$ cat config.mk
export PLATFORM = asap7
export DESIGN_NAME = mipi_csi_packet_sequencer_flat
export DESIGN_NICKNAME = d
export VERILOG_FILES = /design/src/rtl/mipi_csi_packet_sequencer_if.sv /design/src/rtl/mipi_csi_packet_sequencer.sv /design/src/flat_wrapper.sv
export SDC_FILE = /design/constraint.sdc
export NUM_CORES = 1
export LEC_CHECK = 0
export BUFFER_PORTS_ARGS = -buffer_cell BUFx2_ASAP7_75t_R
export CELL_PAD_IN_SITES_DETAIL_PLACEMENT = 0
export CELL_PAD_IN_SITES_GLOBAL_PLACEMENT = 1
export CORE_UTILIZATION = 52
export CORNER = WC
export DETAILED_ROUTE_END_ITERATION = 8
export GPL_TIMING_DRIVEN = 0
export PLACE_DENSITY_LB_ADDON = 0.12
export SLEW_MARGIN = 20
export SYNTH_ARGS = -nofsm -noshare
export SYNTH_HDL_FRONTEND = slang
export SYNTH_SLANG_ARGS = --single-unit
$ cat constraint.sdc
# times in ps, capacitances in fF
create_clock -name byte_clk -period 1130 [get_ports byte_clk]
set_clock_uncertainty 10 [all_clocks]
set_input_delay 56.5 -clock byte_clk [delete_from_list [all_inputs] [get_ports byte_clk]]
set_output_delay 56.5 -clock byte_clk [all_outputs]
set_load 10 [all_outputs]
$ cat src/rtl/mipi_csi_packet_sequencer_if.sv
// Bus bundle between the 2-lane CSI-2 deserializer/framebuffer writer and the packet sequencer.
// The master drives lane bytes; the slave (sequencer) drives strobes, pixel writes and counters.
interface mipi_csi_packet_sequencer_if #(
    parameter int ADDR_W = 25
);
    logic              hs_valid;
    logic [7:0]        lane0_byte;
    logic [7:0]        lane1_byte;
    logic              frame_start;
    logic              frame_end;
    logic              line_start;
    logic [15:0]       pix_data;
    logic [1:0]        pix_be;
    logic              pix_valid;
    logic [ADDR_W-1:0] wr_addr;
    logic [15:0]       line_cnt;
    logic              pkt_abort;
    logic              ecc_err;

    modport master (
        output hs_valid, lane0_byte, lane1_byte,
        input  frame_start, frame_end, line_start, pix_data, pix_be, pix_valid,
               wr_addr, line_cnt, pkt_abort, ecc_err
    );

    modport slave (
        input  hs_valid, lane0_byte, lane1_byte,
        output frame_start, frame_end, line_start, pix_data, pix_be, pix_valid,
               wr_addr, line_cnt, pkt_abort, ecc_err
    );
endinterface

$ cat src/rtl/mipi_csi_packet_sequencer.sv
// CSI-2 2-lane byte-clock packet sequencer: sync search, header decode, RAW8 payload writes.
// Optional header ECC check enabled by defining MIPI_HDR_ECC_CHECK_EN.
module mipi_csi_packet_sequencer #(
    parameter int         ADDR_W   = 25,
    parameter int         MAX_WC   = 4096,
    parameter logic [5:0] DT_PIXEL = 6'h2A
) (
    input  logic                         byte_clk,
    input  logic                         reset,
    mipi_csi_packet_sequencer_if.slave   bus
);
    localparam logic [16:0] WC_LIMIT = 17'(MAX_WC);
    localparam logic [7:0]  SYNC     = 8'hB8;

    typedef enum logic [2:0] {
        S_IDLE, S_PH0, S_PH1, S_DECODE, S_PAYLOAD, S_FOOTER
    } state_t;

    state_t            state, state_nxt;
    logic [5:0]        dt_q;
    logic [15:0]       wc_q;
    logic [15:0]       rem_q;
    logic              pix_pkt_q;
    logic [ADDR_W-1:0] addr_q;
    logic              hdr_ok;
    logic              take2;
    logic              fs_nxt, fe_nxt, ls_nxt, err_nxt, abort_nxt, wr_nxt;

    // CSI-2 header ECC: each parity bit is the XOR of a fixed subset of the 24 header bits.
    function automatic logic [5:0] hdr_ecc(input logic [23:0] d);
        logic [5:0] p;
        p[0] = ^(d & 24'hF12CB7);
        p[1] = ^(d & 24'hF2555B);
        p[2] = ^(d & 24'h749A6D);
        p[3] = ^(d & 24'hB8E38E);
        p[4] = ^(d & 24'hDF03F0);
        p[5] = ^(d & 24'hEFFC00);
        return p;
    endfunction

`ifdef MIPI_HDR_ECC_CHECK_EN
    logic [1:0] vc_q;
    logic [7:0] ecc_q;

    always_ff @(posedge byte_clk or posedge reset) begin
        if (reset) begin
            vc_q  <= '0;
            ecc_q <= '0;
        end else begin
            if (state == S_PH0 && bus.hs_valid) vc_q  <= bus.lane0_byte[7:6];
            if (state == S_PH1 && bus.hs_valid) ecc_q <= bus.lane1_byte;
        end
    end

    assign hdr_ok = (ecc_q[7:6] == 2'b00) && (ecc_q[5:0] == hdr_ecc({wc_q, vc_q, dt_q}));
`else
    assign hdr_ok = 1'b1;
`endif

    assign take2 = (rem_q >= 16'd2);

    always_ff @(posedge byte_clk or posedge reset) begin
        if (reset) state <= S_IDLE;
        else       state <= state_nxt;
    end

    // DECODE acts on the latched header only, so it ignores hs_valid as well as the lane bytes.
    always_comb begin
        state_nxt = state;
        fs_nxt    = 1'b0;
        fe_nxt    = 1'b0;
        ls_nxt    = 1'b0;
        err_nxt   = 1'b0;
        abort_nxt = 1'b0;
        wr_nxt    = 1'b0;
        case (state)
            S_IDLE: begin
                if (bus.hs_valid && bus.lane0_byte == SYNC && bus.lane1_byte == SYNC)
                    state_nxt = S_PH0;
            end
            S_PH0, S_PH1, S_PAYLOAD, S_FOOTER: begin
                if (!bus.hs_valid) begin
                    state_nxt = S_IDLE;
                    abort_nxt = 1'b1;
                end else begin
                    case (state)
                        S_PH0:     state_nxt = S_PH1;
                        S_PH1:     state_nxt = S_DECODE;
                        S_PAYLOAD: begin
                            wr_nxt = pix_pkt_q;
                            if (!(rem_q > 16'd2)) state_nxt = S_FOOTER;
                        end
                        default:   state_nxt = S_IDLE;
                    endcase
                end
            end
            S_DECODE: begin
                state_nxt = S_IDLE;
                if (!hdr_ok) begin
                    err_nxt = 1'b1;
                end else if (dt_q < 6'h10) begin
                    fs_nxt = (dt_q == 6'h00);
                    fe_nxt = (dt_q == 6'h01);
                end else if ({1'b0, wc_q} > WC_LIMIT) begin
                    err_nxt = 1'b1;
                end else begin
                    ls_nxt    = (dt_q == DT_PIXEL);
                    state_nxt = (wc_q == 16'd0) ? S_FOOTER : S_PAYLOAD;
                end
            end
            default: state_nxt = S_IDLE;
        endcase
    end

    // Output stage: every strobe and the pixel write are registered one cycle after their decision.
    always_ff @(posedge byte_clk or posedge reset) begin
        if (reset) begin
            dt_q            <= '0;
            wc_q            <= '0;
            rem_q           <= '0;
            pix_pkt_q       <= 1'b0;
            addr_q          <= '0;
            bus.frame_start <= 1'b0;
            bus.frame_end   <= 1'b0;
            bus.line_start  <= 1'b0;
            bus.pix_data    <= '0;
            bus.pix_be      <= '0;
            bus.pix_valid   <= 1'b0;
            bus.wr_addr     <= '0;
            bus.line_cnt    <= '0;
            bus.pkt_abort   <= 1'b0;
            bus.ecc_err     <= 1'b0;
        end else begin
            bus.frame_start <= fs_nxt;
            bus.frame_end   <= fe_nxt;
            bus.line_start  <= ls_nxt;
            bus.pkt_abort   <= abort_nxt;
            bus.ecc_err     <= err_nxt;
            bus.pix_valid   <= wr_nxt;
            if (state == S_PH0 && bus.hs_valid) begin
                dt_q      <= bus.lane0_byte[5:0];
                wc_q[7:0] <= bus.lane1_byte;
            end
            if (state == S_PH1 && bus.hs_valid) wc_q[15:8] <= bus.lane0_byte;
            if (state == S_DECODE) begin
                rem_q     <= wc_q;
                pix_pkt_q <= (dt_q == DT_PIXEL);
            end
            if (state == S_PAYLOAD && bus.hs_valid)
                rem_q <= take2 ? rem_q - 16'd2 : rem_q - 16'd1;
            // wr_addr trails the running pointer by one cycle so a write shows its own start address.
            if (wr_nxt) begin
                bus.pix_data <= {take2 ? bus.lane1_byte : 8'h00, bus.lane0_byte};
                bus.pix_be   <= take2 ? 2'b11 : 2'b01;
                addr_q       <= addr_q + (take2 ? ADDR_W'(2) : ADDR_W'(1));
            end
            bus.wr_addr <= fs_nxt ? '0 : addr_q;
            if (fs_nxt) begin
                addr_q       <= '0;
                bus.line_cnt <= '0;
            end else if (ls_nxt) begin
                bus.line_cnt <= bus.line_cnt + 16'd1;
            end
        end
    end
endmodule

$ cat src/flat_wrapper.sv
// flat-port wrapper written by rule: the top's interface ports become plain ports
module mipi_csi_packet_sequencer_flat 
#(
    parameter int         ADDR_W   = 25,
    parameter int         MAX_WC   = 4096,
    parameter logic [5:0] DT_PIXEL = 6'h2A
)
  (byte_clk, reset, bus_hs_valid, bus_lane0_byte, bus_lane1_byte, bus_frame_start, bus_frame_end, bus_line_start, bus_pix_data, bus_pix_be, bus_pix_valid, bus_wr_addr, bus_line_cnt, bus_pkt_abort, bus_ecc_err);
  mipi_csi_packet_sequencer_if #(.ADDR_W(ADDR_W)) bus_i ();
  input  logic byte_clk;
  input  logic reset;
  input wire logic [$bits(bus_i.hs_valid)-1:0] bus_hs_valid;
  input wire logic [$bits(bus_i.lane0_byte)-1:0] bus_lane0_byte;
  input wire logic [$bits(bus_i.lane1_byte)-1:0] bus_lane1_byte;
  output wire logic [$bits(bus_i.frame_start)-1:0] bus_frame_start;
  output wire logic [$bits(bus_i.frame_end)-1:0] bus_frame_end;
  output wire logic [$bits(bus_i.line_start)-1:0] bus_line_start;
  output wire logic [$bits(bus_i.pix_data)-1:0] bus_pix_data;
  output wire logic [$bits(bus_i.pix_be)-1:0] bus_pix_be;
  output wire logic [$bits(bus_i.pix_valid)-1:0] bus_pix_valid;
  output wire logic [$bits(bus_i.wr_addr)-1:0] bus_wr_addr;
  output wire logic [$bits(bus_i.line_cnt)-1:0] bus_line_cnt;
  output wire logic [$bits(bus_i.pkt_abort)-1:0] bus_pkt_abort;
  output wire logic [$bits(bus_i.ecc_err)-1:0] bus_ecc_err;
  assign bus_i.hs_valid = bus_hs_valid;
  assign bus_i.lane0_byte = bus_lane0_byte;
  assign bus_i.lane1_byte = bus_lane1_byte;
  assign bus_frame_start = bus_i.frame_start;
  assign bus_frame_end = bus_i.frame_end;
  assign bus_line_start = bus_i.line_start;
  assign bus_pix_data = bus_i.pix_data;
  assign bus_pix_be = bus_i.pix_be;
  assign bus_pix_valid = bus_i.pix_valid;
  assign bus_wr_addr = bus_i.wr_addr;
  assign bus_line_cnt = bus_i.line_cnt;
  assign bus_pkt_abort = bus_i.pkt_abort;
  assign bus_ecc_err = bus_i.ecc_err;
  mipi_csi_packet_sequencer #(.ADDR_W(ADDR_W), .MAX_WC(MAX_WC), .DT_PIXEL(DT_PIXEL)) u_core (.byte_clk(byte_clk), .reset(reset), .bus(bus_i));
endmodule
==> metrics.cfg, run 1 <==
[run_status]
status = finished, final reports clean

[route]
routed-via-count = 6443
drt-vias-per-instance = 6.44
wl_per_cell_um = 1.80
remaining_drc_errors = 0
drt_iter0_markers = 185
wl_m4_um = 148
drt_wl_total_mm = 1.80
wl_m3_um = 984
dr.max_layer_used = M5
drt_pass1_iterations = 4
m2_length_um = 624
drtAntennaViolNets = 0

[die]
row_count = 49
die_height_um = 15.4
floorplan.initialDensity_pct = 53.0
dieWidth_um = 15.4
ios = 84
die-area_um2 = 237
core-area_um2 = 176

[clocking]
clk_latency_ps = 122
cts_buffers = 17
hold_buffers = 40
cts-root-buf = BUFx4
cts_buffer_depth = 2
cts_setup_buffers = 0
cts.sinks = 132
cts-resized-gates = 0
cts_tree = built
htreeDepth = 4
clk_pin_slew_ps = 20

[logic_synthesis]
yosys-top-cells-area = DFFASRHQNx1 (54%), OA21x2 (4.1%), INVx1 (4.1%), AND3x1 (3.7%), NAND2x1 (3.7%)
yosysWarnings = 1
yosys.area.top_type = DFFASRHQNx1
ys_ff_latch = 132
synthAdderAreaFrac_pct = 0
synth_compound_area_share_pct = 13.3
yosysSeqAreaShare_pct = 53.5
avgSynthCellArea_um2 = 0.151
synth_comb_area_leader = simple AND/OR/NAND/NOR gates
synth_xor_area_share_pct = 3.77
syn_inst = 618
synthDistinctLibCells = 33
syn_area_um2 = 93.5
yosys.area_share.simple_pct = 23.0
synth_top_cell_area_share_pct = 53.5
synth_ff_type = DFFASRHQNx1
synthArstFlopShare_pct = 100

[final_layout]
nets = 914
antenna_cells = 0
fillers = 925
design_area_um2 = 117
syn_to_final_growth_pct = 25.2
fin_util_pct = 66.3
drive_gt1_share_pct = 32.8

[worst_setup_path]
crit_slowest_cell = DFFASRHQNx1
cpPeakStageDelay_ps = 125
crit_buf_inv = 0
crit_top_cell = OR4x1
cp-end-kind = register
crit_family = simple AND/OR/NAND/NOR gates
critPathKind = reg -> reg
crit_chain = OR4x1 -> OR4x1 -> OR2x2 -> OR5x1 -> XOR2x2 -> AND2x4
cp_max_fo = 6
crit_path_start_kind = register
critPathLaunch = u_core.addr_q[1]
r2r-start = u_core.addr_q[1]
arrival_ps = 641
required_ps = 1208

[timing]
max_freq_ghz = 1.78
slew_headroom_pct = 55.8
tightest_slew_ps = 142
final.period_utilization_pct = 49.8
finalHoldViolCount = 0
period_needed_ps = 563
drv_slew = 0
tns_ps = 0
rsz0062_at_grt = false
setup_ws_ps = 567
setup_viol = 0

[placement]
hpwl_mm = 1.33
place_congestion = 0.564
post-place-ws_ps = 575
placed_area_um2 = 109
port_buffers = 83

[global_route]
overflow = 0
grt_pass1_vias = 6172
grt_pass1_wl_mm = 2.97
global_route.usage.total_pct = 9.49
grt_max_degree = 33

[power_and_ir_drop]
p_per_area_nw_per_um2 = 2530
peakVddDrop_mv = 1.08
leakagePower_uw = 1.29

[hold_path]
min_path_type = in -> reg
min_from = bus_lane1_byte[7]

[job]
max_cap_viol_count = 0

[cell type report]
cell class | count | area [um2] | share of cell area (%)
Buffer | 27 | 2.03 | 1.73
Clock buffer | 24 | 4.45 | 3.80
Clock inverter | 3 | 0.248 | 0.212
Inverter | 88 | 3.91 | 3.34
Multi-Input combinational cell | 370 | 37.5 | 32.0
Sequential cell | 132 | 50.0 | 42.7
Tap cell | 98 | 2.86 | 2.44
Tie cell | 132 | 5.77 | 4.93
Timing Repair Buffer | 127 | 10.2 | 8.76
[cells by family (layout without fill, tap and decap cells)]
family                 after synthesis  in the layout
XOR/XNOR                            22             22
other                                1            132
buffers and inverters              115            269
AND/OR/NAND/NOR                    234            234
AO/OA/AOI/OAI                      114            114
flip-flops                         132            132
[per-layer routing]
| layer | vias to the layer above | GRT usage [%] |
|---|---|---|
| M2 | 3580 | 19.8 |
| M4 | 52 | 2.80 |
| M7 | - | 0 |
| M1 | 2470 | - |
| M6 | 0 | 0 |
| M3 | 341 | 20.8 |
| M5 | 0 | 2.71 |
[tightest hold or removal path, delay by kind of cell]
family / cells / cell delay, ps
AOI/OAI and AO/OA: 1 / 26
buffers and inverters: 2 / 53
and+or+nand+nor: 1 / 23
[cells in the mapped netlist (all sizes together), types with 5 or more instances]
master,instances
DFFASRHQN,132
INV,88
AND3,42
NAND2,40
OA21,38
NOR2,35
AND2,32
AO21,31
BUF,27
OR3,26
AND4,18
OR4,16
AOI21,13
OAI21,13
OR2,13
XOR2,12
XNOR2,10
AND5,5
OAI22,5
[flip-flops by register name, summed over array words and instances (netlist names)]
signal,count
u_core.addr_q,25
u_core.bus.wr_addr,25
u_core.bus.line_cnt,16
u_core.bus.pix_data,16
u_core.rem_q,16
u_core.wc_q,16
u_core.dt_q,6
u_core.state,3
u_core.bus.pix_be,2
u_core.bus.ecc_err,1
u_core.bus.frame_end,1
u_core.bus.frame_start,1
u_core.bus.line_start,1
u_core.bus.pix_valid,1
u_core.bus.pkt_abort,1
u_core.pix_pkt_q,1
[path summary, 6_finish.rpt]
kind / slack (ps) / cells after the start / endpoint
setup / recovery: 567 / 6 / u_core.addr_q[13]
hold / removal: 5 / 4 / u_core.bus.pix_data[15]
setup reg to reg: 567 / 6 / u_core.addr_q[13]
hold reg to reg: 74 / 1 / u_core.bus.pix_be[0]
max in group asynchronous: 995 / 6 / u_core.bus.pkt_abort
min in group asynchronous: 22 / 5 / u_core.addr_q[19]
[cells in the final DEF (no fill, tap or decap), types with 2 or more instances in the layout]
| cell | synthesis | final |
|---|---|---|
| AND2x2 | 31 | 31 |
| AND3x1 | 40 | 40 |
| AND3x2 | 2 | 2 |
| AND4x1 | 18 | 18 |
| AND5x1 | 5 | 5 |
| AO21x1 | 31 | 31 |
| AO221x1 | 2 | 2 |
| AO32x1 | 3 | 3 |
| AOI211x1 | 3 | 3 |
| AOI21x1 | 13 | 13 |
| BUFx10 | 0 | 18 |
| BUFx16f | 0 | 4 |
| BUFx2 | 23 | 148 |
| BUFx3 | 4 | 4 |
| BUFx8 | 0 | 3 |
| DFFASRHQNx1 | 132 | 132 |
| INVx1 | 87 | 86 |
| INVx4 | 0 | 3 |
| NAND2x1 | 40 | 40 |
| NOR2x1 | 35 | 35 |
| NOR3x1 | 2 | 2 |
| OA211x2 | 4 | 4 |
| OA21x2 | 38 | 38 |
| OAI21x1 | 13 | 13 |
| OAI22x1 | 5 | 5 |
| OR2x2 | 13 | 13 |
| OR3x1 | 26 | 26 |
| OR4x1 | 16 | 16 |
| OR5x1 | 4 | 4 |
| TIEHIx1 | 1 | 132 |
| XNOR2x2 | 10 | 10 |
| XOR2x2 | 12 | 12 |
[power by group]
| part | switching [uW] | leakage [uW] | internal [uW] | total [uW] |
|---|---|---|---|---|
| Clock | 39.4 | 0.0937 | 63.7 | 103 |
| Combinational | 32.8 | 0.925 | 38.5 | 72.3 |
| Sequential | 20.5 | 0.271 | 99.5 | 120 |
| Total | 92.7 | 1.29 | 202 | 296 |
[stage by stage]
stage / total power, uW / std cells / hold slack, ps
after floorplan: 180 / 749 / 61.3
after detailed placement: 191 / 934 / 72.6
after global placement: 189 / 930 / 71.2
final: 296 / 1001 / 4.90
after global routing: 305 / 1001 / 0.872
after CTS: 296 / 1001 / 0.519
(Power assumes the default switching activity.)
==> inputs of run 2 (changes only) <==
- ABC_AREA: not set -> 1
- CORE_UTILIZATION: 52 -> 48
- clock period: 1130 -> 540 ps (I/O delays scaled with it)
==> run 2 against run 1 <==
Compared with the run above: wire length up 7.9%; flip-flop and latch count unchanged; non-clock buffer count up 36; final area rose by 9.1%; critical path type unchanged; first-iteration DRC count down 64%; critical path depth is 3 higher; sequential share of layout area is 3.5 points lower; highest routed layer unchanged; combinational power rose to 2.7 times the previous value; register-to-register slack got worse by 540 ps; worst setup slack worse by 540 ps.
==> metrics.cfg, run 2 <==
[clocking]
cts_buffers = 17  ; unchanged
clk_pin_slew_ps = 22  ; was 20 ps
cts_buffer_depth = 2  ; unchanged
cts-root-buf = BUFx4  ; unchanged
htreeDepth = 4  ; unchanged
cts.sinks = 132  ; unchanged
cts_tree = built  ; unchanged
clk_latency_ps = 122  ; about the same

[hold_path]
min_path_type = in -> reg  ; unchanged

[power_and_ir_drop]
leakagePower_uw = 1.39  ; was 1.29 uW
p_per_area_nw_per_um2 = 5320  ; was 2530 nW/um2
peakVddDrop_mv = 2.27  ; was 1.08 mV

[route]
drt_wl_total_mm = 1.95  ; was 1.80 mm
routed-via-count = 6999  ; was 6443
wl_per_cell_um = 1.72  ; was 1.80 um
drt_pass1_iterations = 4  ; unchanged
m2_length_um = 740  ; was 624 um
wl_m4_um = 167  ; was 148 um
drt_iter0_markers = 66  ; was 185
wl_m3_mm = 1.00  ; was 984 um
drtAntennaViolNets = 0  ; unchanged
drt-vias-per-instance = 6.18  ; was 6.44
remaining_drc_errors = 0  ; unchanged

[timing]
period_needed_ps = 511  ; was 563 ps
rsz0062_at_grt = false  ; unchanged
max_freq_ghz = 1.96  ; was 1.78 GHz
drv_slew = 0  ; unchanged
tightest_slew_ps = 184  ; was 142 ps
setup_viol = 0  ; unchanged
tns_ps = 0  ; unchanged
final.period_utilization_pct = 94.6  ; was 49.8%
finalHoldViolCount = 0  ; unchanged
slew_headroom_pct = 42.4  ; was 55.8%

[logic_synthesis]
yosysWarnings = 1  ; unchanged
syn_area_um2 = 100  ; was 93.5 um2
syn_inst = 693  ; was 618
ys_ff_latch = 132  ; unchanged
synthMostInstantiatedCell = DFFASRHQNx1  ; unchanged
yosys-top-cells-area = DFFASRHQNx1 (50%), NOR2x1 (8.9%), AO21x1 (5.2%), INVx1 (5.0%), NAND2x1 (4.5%)  ; was DFFASRHQNx1 (54%), OA21x2 (4.1%), INVx1 (4.1%), AND3x1 (3.7%), NAND2x1 (3.7%)
avgSynthCellArea_um2 = 0.144  ; was 0.151 um2
synth_ff_type = DFFASRHQNx1  ; unchanged
synthArstFlopShare_pct = 100  ; unchanged
yosys.area.top_type = DFFASRHQNx1  ; unchanged
yosys-top-cells-count = DFFASRHQNx1 (132), INVx1 (115), NOR2x1 (102)  ; was DFFASRHQNx1 (132), INVx1 (87), AND3x1 (40), NAND2x1 (40), OA21x2 (38)
synth_top_cell_area_share_pct = 50.0  ; was 53.5%
synthDistinctLibCells = 40  ; was 33
yosysSeqAreaShare_pct = 50.0  ; was 53.5%

[worst_setup_path]
cpPeakStageDelay_ps = 111  ; was 125 ps
critPathKind = reg -> reg  ; unchanged
reg2reg_setup_slack_ps = 29  ; was 567 ps
crit_slowest_cell = DFFASRHQNx1  ; unchanged
crit_path_start_kind = register  ; unchanged
crit_chain = INVx3 -> NOR3x1 -> NAND3x2 -> AOI21x1 -> BUFx6f -> NAND3x2 -> NOR2x2 -> NAND2x1 -> AND3x2  ; was OR4x1 -> OR4x1 -> OR2x2 -> OR5x1 -> XOR2x2 -> AND2x4
crit_top_cell = NAND3x2  ; was OR4x1
required_ps = 617  ; was 1208 ps
cp_max_fo = 8  ; was 6
cp-end-kind = register  ; unchanged
arrival_ps = 588  ; was 641 ps

[die]
die-area_um2 = 270  ; was 237 um2
dieWidth_um = 16.4  ; was 15.4 um
ios = 84  ; unchanged
row_count = 53  ; was 49
core-area_um2 = 206  ; was 176 um2
floorplan.initialDensity_pct = 48.7  ; was 53.0%
die_height_um = 16.4  ; was 15.4 um

[placement]
place_congestion = 0.577  ; was 0.564
dp.cells = 1016  ; was 934
hpwl_mm = 1.43  ; was 1.33 mm
port_buffers = 83  ; unchanged

[global_route]
global_route.usage.total_pct = 9.07  ; was 9.49%
grt_pass1_vias = 6628  ; was 6172
grt_pass1_wl_mm = 3.15  ; was 2.97 mm
overflow = 0  ; unchanged
grt_max_degree = 46  ; was 33

[final_layout]
antenna_cells = 0  ; unchanged
nets = 1032  ; was 914
multi_input_area_um2 = 43.0  ; was 37.5 um2
top_regs = u_core.addr_q: 25 flops, u_core.bus.wr_addr: 25 flops  ; unchanged
final_common_cell = BUFx2  ; unchanged
fillers = 1102  ; was 925
seqCellArea_um2 = 50.0  ; unchanged
drive_gt1_share_pct = 30.3  ; was 32.8%
syn_to_final_growth_pct = 27.6  ; was 25.2%
instances_no_fill = 1132  ; was 1001
most-common-layout-cells = BUFx2 (183), DFFASRHQNx1 (132), TIEHIx1 (132), INVx1 (113), NOR2x1 (101)  ; was BUFx2 (148), DFFASRHQNx1 (132), TIEHIx1 (132), INVx1 (86)
fin_util_pct = 62.1  ; was 66.3%

[run_status]
status = finished, final reports clean  ; unchanged

[job]
max_cap_viol_count = 0  ; unchanged

==> run 2: stage by stage <==
stage               hold slack (ps)  total power [uW]  worst slack, ps  area, um2
finish                         5.67               679             29.0        128
global route                   2.41               703             10.3        128
CTS                            3.06               674             4.55        127
global placement               56.4               430            -11.5        115
detailed placement             42.9               434            -17.3        116
floorplan                      26.4               408             23.2        106
==> run 2: cell type report <==
| type | instances | area share (%) |
|---|---|---|
| sequential | 132 | 39.2 |
| multi-input combinational | 419 | 33.7 |
| timing repair buffer | 170 | 10.4 |
| tie | 132 | 4.52 |
| inverter | 121 | 4.37 |
| clock buffer | 23 | 3.45 |
| tap | 106 | 2.42 |
| buffer | 20 | 1.26 |
| clock inverter | 9 | 0.628 |
==> run 2: power by group <==
group | internal [uW] | total (uW) | switching (uW) | leakage, uW
combinational | 95.2 | 195 | 98.8 | 1.03
sequential | 209 | 253 | 43.0 | 0.262
clock | 138 | 232 | 93.6 | 0.103
total | 442 | 679 | 235 | 1.39
==> run 2: final timing paths <==
path,endpoint,cells past startpoint,from
max,u_core.addr_q[10],9,u_core.state[1]
min,u_core.wc_q[14],5,bus_lane0_byte[6]
max reg2reg,u_core.addr_q[10],9,u_core.state[1]
min reg2reg,u_core.bus.pix_be[0],1,u_core.bus.pix_be[0]
max in group asynchronous,u_core.bus.pix_data[2],7,reset
min in group asynchronous,u_core.rem_q[9],6,reset
==> run 2: logic make-up (layout without fill, tap and decap cells) <==
group                     Yosys count  in the layout  share of synthesized area (%)
AOI/OAI and AO/OA                 139            139                           14.9
xor gates and xnor gates            6              6                          0.962
buffers and inverters             141            343                           7.10
DFF                               132            132                           50.0
other                               1            132                         0.0437
and+or+nand+nor                   274            274                           27.0
==> run 2: routing by layer <==
metal	vias up	GRT usage [%]	part of all wire [%]
M1	2710	-	-
M3	338	19.1	52
M5	0	1.90	1.7
M7	-	0	0
M2	3907	20.3	38
M6	0	0	0
M4	44	3.07	8.6
==> run 2: what timing repair did <==
item | 4_1_cts | 5_1_grt
hold buffers | 69 | 0
gates cloned | 0 | 0
setup endpoints to repair | 11 | 19
setup buffers | 2 | 13
pin swaps | 2 | 3
resized for setup | 2 | 2
endpoints found under the hold margin | 129 | 0
==> run 2: critical path: cells and delay by family, from the launching register on <==
family | cells | cell delay (ps)
flip-flops | 1 | 111
AO/OA/AOI/OAI | 1 | 27
AND/OR/NAND/NOR | 6 | 251
buffers and inverters | 2 | 73
==> inputs of run 3 (changes only) <==
- ABC_AREA: 1 -> 0
- CORE_UTILIZATION: 48 -> 52
- SETUP_SLACK_MARGIN: not set -> 20.0
- clock period: 540 -> 630 ps (I/O delays scaled with it)
==> run 3 against run 2 <==
Compared with the run above: sequential share of layout area increased by 3.0 points; global-route usage is 0.78 points higher; non-clock buffer count is 14 lower; largest cell class unchanged.
==> metrics.cfg, run 3 (synthesized netlist as in run 1, its figures left out) <==
[power_and_ir_drop]
p_per_area_nw_per_um2 = 4630  ; was 5320 nW/um2
internal-power_uw = 371  ; was 442 uW
peakVddDrop_mv = 1.91  ; was 2.27 mV
p_sw_share_pct = 32.2  ; was 34.7%
leakagePower_uw = 1.31  ; was 1.39 uW
p_comb_share_pct = 26.0  ; was 28.7%
net-switching-power_uw = 177  ; was 235 uW
p_clk_share_pct = 34.8  ; was 34.1%
seq_power_share_pct = 39.2  ; was 37.2%

[final_layout]
final_common_cell = BUFx2  ; unchanged
nets = 936  ; was 1032
syn_to_final_growth_pct = 26.9  ; was 27.6%
most-common-layout-cells = BUFx2 (175), DFFASRHQNx1 (132), TIEHIx1 (132), INVx1 (86)  ; was BUFx2 (183), DFFASRHQNx1 (132), TIEHIx1 (132), INVx1 (113), NOR2x1 (101)
fin_util_pct = 67.2  ; was 62.1%
instances_no_fill = 1028  ; was 1132
top_regs = u_core.addr_q: 25 flops, u_core.bus.wr_addr: 25 flops  ; unchanged
drive_gt1_share_pct = 34.7  ; was 30.3%
antenna_cells = 0  ; unchanged

[worst_setup_path]
r2r-end = u_core.addr_q[13]  ; was u_core.addr_q[10]
crit_path_start_kind = register  ; unchanged
crit_top_cell = OR4x1  ; was NAND3x2
r2r-start = u_core.addr_q[1]  ; was u_core.state[1]
arrival_ps = 642  ; was 588 ps
crit_chain = OR4x1 -> OR4x1 -> OR2x2 -> OR5x1 -> XOR2x2 -> AND2x4  ; was INVx3 -> NOR3x1 -> NAND3x2 -> AOI21x1 -> BUFx6f -> NAND3x2 -> NOR2x2 -> NAND2x1 -> AND3x2
required_ps = 708  ; was 617 ps
cp-end-kind = register  ; unchanged
cpPeakStageDelay_ps = 125  ; was 111 ps
reg2reg_setup_slack_ps = 66  ; was 29 ps
ff2ff_path_depth = 6  ; was 9
critPathKind = reg -> reg  ; unchanged
cp_max_fo = 6  ; was 8
crit_slowest_cell = DFFASRHQNx1  ; unchanged

[die]
die-area_um2 = 237  ; was 270 um2
floorplan.initialDensity_pct = 53.0  ; was 48.7%
core-area_um2 = 176  ; was 206 um2
dieWidth_um = 15.4  ; was 16.4 um
row_count = 49  ; was 53
ios = 84  ; unchanged
die_height_um = 15.4  ; was 16.4 um

[global_route]
global_route.usage.total_pct = 9.84  ; was 9.07%
grt_pass1_vias = 6490  ; was 6628
grt_pass1_wl_mm = 3.09  ; was 3.15 mm
overflow = 0  ; unchanged
grt_max_degree = 49  ; was 46

[timing]
drv_slew = 0  ; unchanged
final.period_utilization_pct = 89.5  ; was 94.6%
period_needed_ps = 564  ; was 511 ps
tightest_slew_ps = 144  ; was 184 ps
rsz0062_at_grt = false  ; unchanged
slew_headroom_pct = 54.8  ; was 42.4%
max_freq_ghz = 1.77  ; was 1.96 GHz
finalHoldViolCount = 0  ; unchanged
tns_ps = 0  ; unchanged
setup_viol = 0  ; unchanged
setup_ws_ps = 66.1  ; was 29.0 ps

[job]
max_cap_viol_count = 0  ; unchanged

[placement]
port_buffers = 83  ; unchanged
dp.cells = 932  ; was 1016
place_congestion = 0.562  ; was 0.577
hpwl_mm = 1.32  ; was 1.43 mm
post-place-ws_ps = 74.4  ; was -17.3 ps

[route]
drt_wl_total_mm = 1.86  ; was 1.95 mm
drt_pass1_iterations = 4  ; unchanged
drtAntennaViolNets = 0  ; unchanged
routed-via-count = 6677  ; was 6999
wl_per_cell_um = 1.81  ; was 1.72 um
drt-vias-per-instance = 6.50  ; was 6.18
remaining_drc_errors = 0  ; unchanged
drt_iter0_markers = 205  ; was 66

[clocking]
cts_buffer_depth = 2  ; unchanged
clk_latency_ps = 123  ; was 122 ps
cts_buffers = 17  ; unchanged
clk_pin_slew_ps = 22  ; about the same
cts.sinks = 132  ; unchanged
cts-root-buf = BUFx4  ; unchanged
htreeDepth = 4  ; unchanged
cts_tree = built  ; unchanged

[hold_path]
min_path_type = in -> reg  ; unchanged
min_from = bus_lane1_byte[7]  ; was bus_lane0_byte[6]
min_delay_path_depth = 5  ; unchanged
min_to = u_core.bus.pix_data[15]  ; was u_core.wc_q[14]

[run_status]
status = finished, final reports clean  ; unchanged

run 3: cell types whose count changed in the layout (fill, tap and decap cells not counted), sizes merged, moves of 11 or more:
cell,delta
NOR2,-75
INV,-36
AO21,-29
OA21,+21
NAND2,-20
OR3,+18
OR4,+14
BUF,-11
NAND3,-11
run 3: worst max path at each step:
stage	cells past startpoint	from	end	slack [ps]
5_1_grt	6	u_core.addr_q[1]	u_core.addr_q[13]	54
2_1_floorplan	6	u_core.addr_q[1]	u_core.addr_q[13]	102
3_5_place_dp	6	u_core.addr_q[1]	u_core.addr_q[13]	74
4_1_cts	6	u_core.addr_q[1]	u_core.addr_q[13]	68
6_report	6	u_core.addr_q[1]	u_core.addr_q[13]	66
3_3_place_gp	6	u_core.addr_q[1]	u_core.addr_q[13]	78
run 3: final cells by class:
type                    instances  area [um2]
well taps                      98        2.86
fillers                       952        57.8
clock inverters                 6       0.510
tie cells                     132        5.77
clock buffers                  26        4.42
inverters                      88        3.94
multi-input cells             370        37.5
repair buffers                149        11.5
plain buffers                  27        2.03
flip-flops and latches        132        50.0
run 3: power groups by stage:
stage          clock network [uW]  registers, uW  logic [uW]
2_1_floorplan                   0            211         110
3_3_place_gp                    0            217         121
3_5_place_dp                    0            217         125
4_1_cts                       192            215         142
5_1_grt                       199            217         150
6_report                      191            215         143
run 3: through the flow:
step	instance area, um2	total power (uW)	hold WS (ps)
after floorplan	99.2	321	36.3
after global placement	108	339	65.9
after detailed placement	109	342	61.9
after CTS	119	549	1.85
after global routing	119	566	0.0948
final	119	549	4.50
run 3: critical path: cells and delay by family (launching register included):
| family | cells | cell delay, ps |
|---|---|---|
| and+or+nand+nor | 5 | 332 |
| DFF | 1 | 125 |
| xor gates and xnor gates | 1 | 61 |
run 3: timing repair:
item                      in CTS  in global routing
setup buffers                  0                  0
hold buffers                  64                  0
hold endpoints to repair     120                  0
run 3: per-layer routing:
| metal | wire (um) | up-vias | track usage, % |
|---|---|---|---|
| M7 | 0 | - | 0 |
| M6 | 0 | 0 | 0 |
| M5 | 48 | 0 | 2.74 |
| M4 | 136 | 65 | 2.66 |
| M3 | 1020 | 362 | 22.0 |
| M2 | 651 | 3731 | 20.4 |
| M1 | - | 2519 | - |
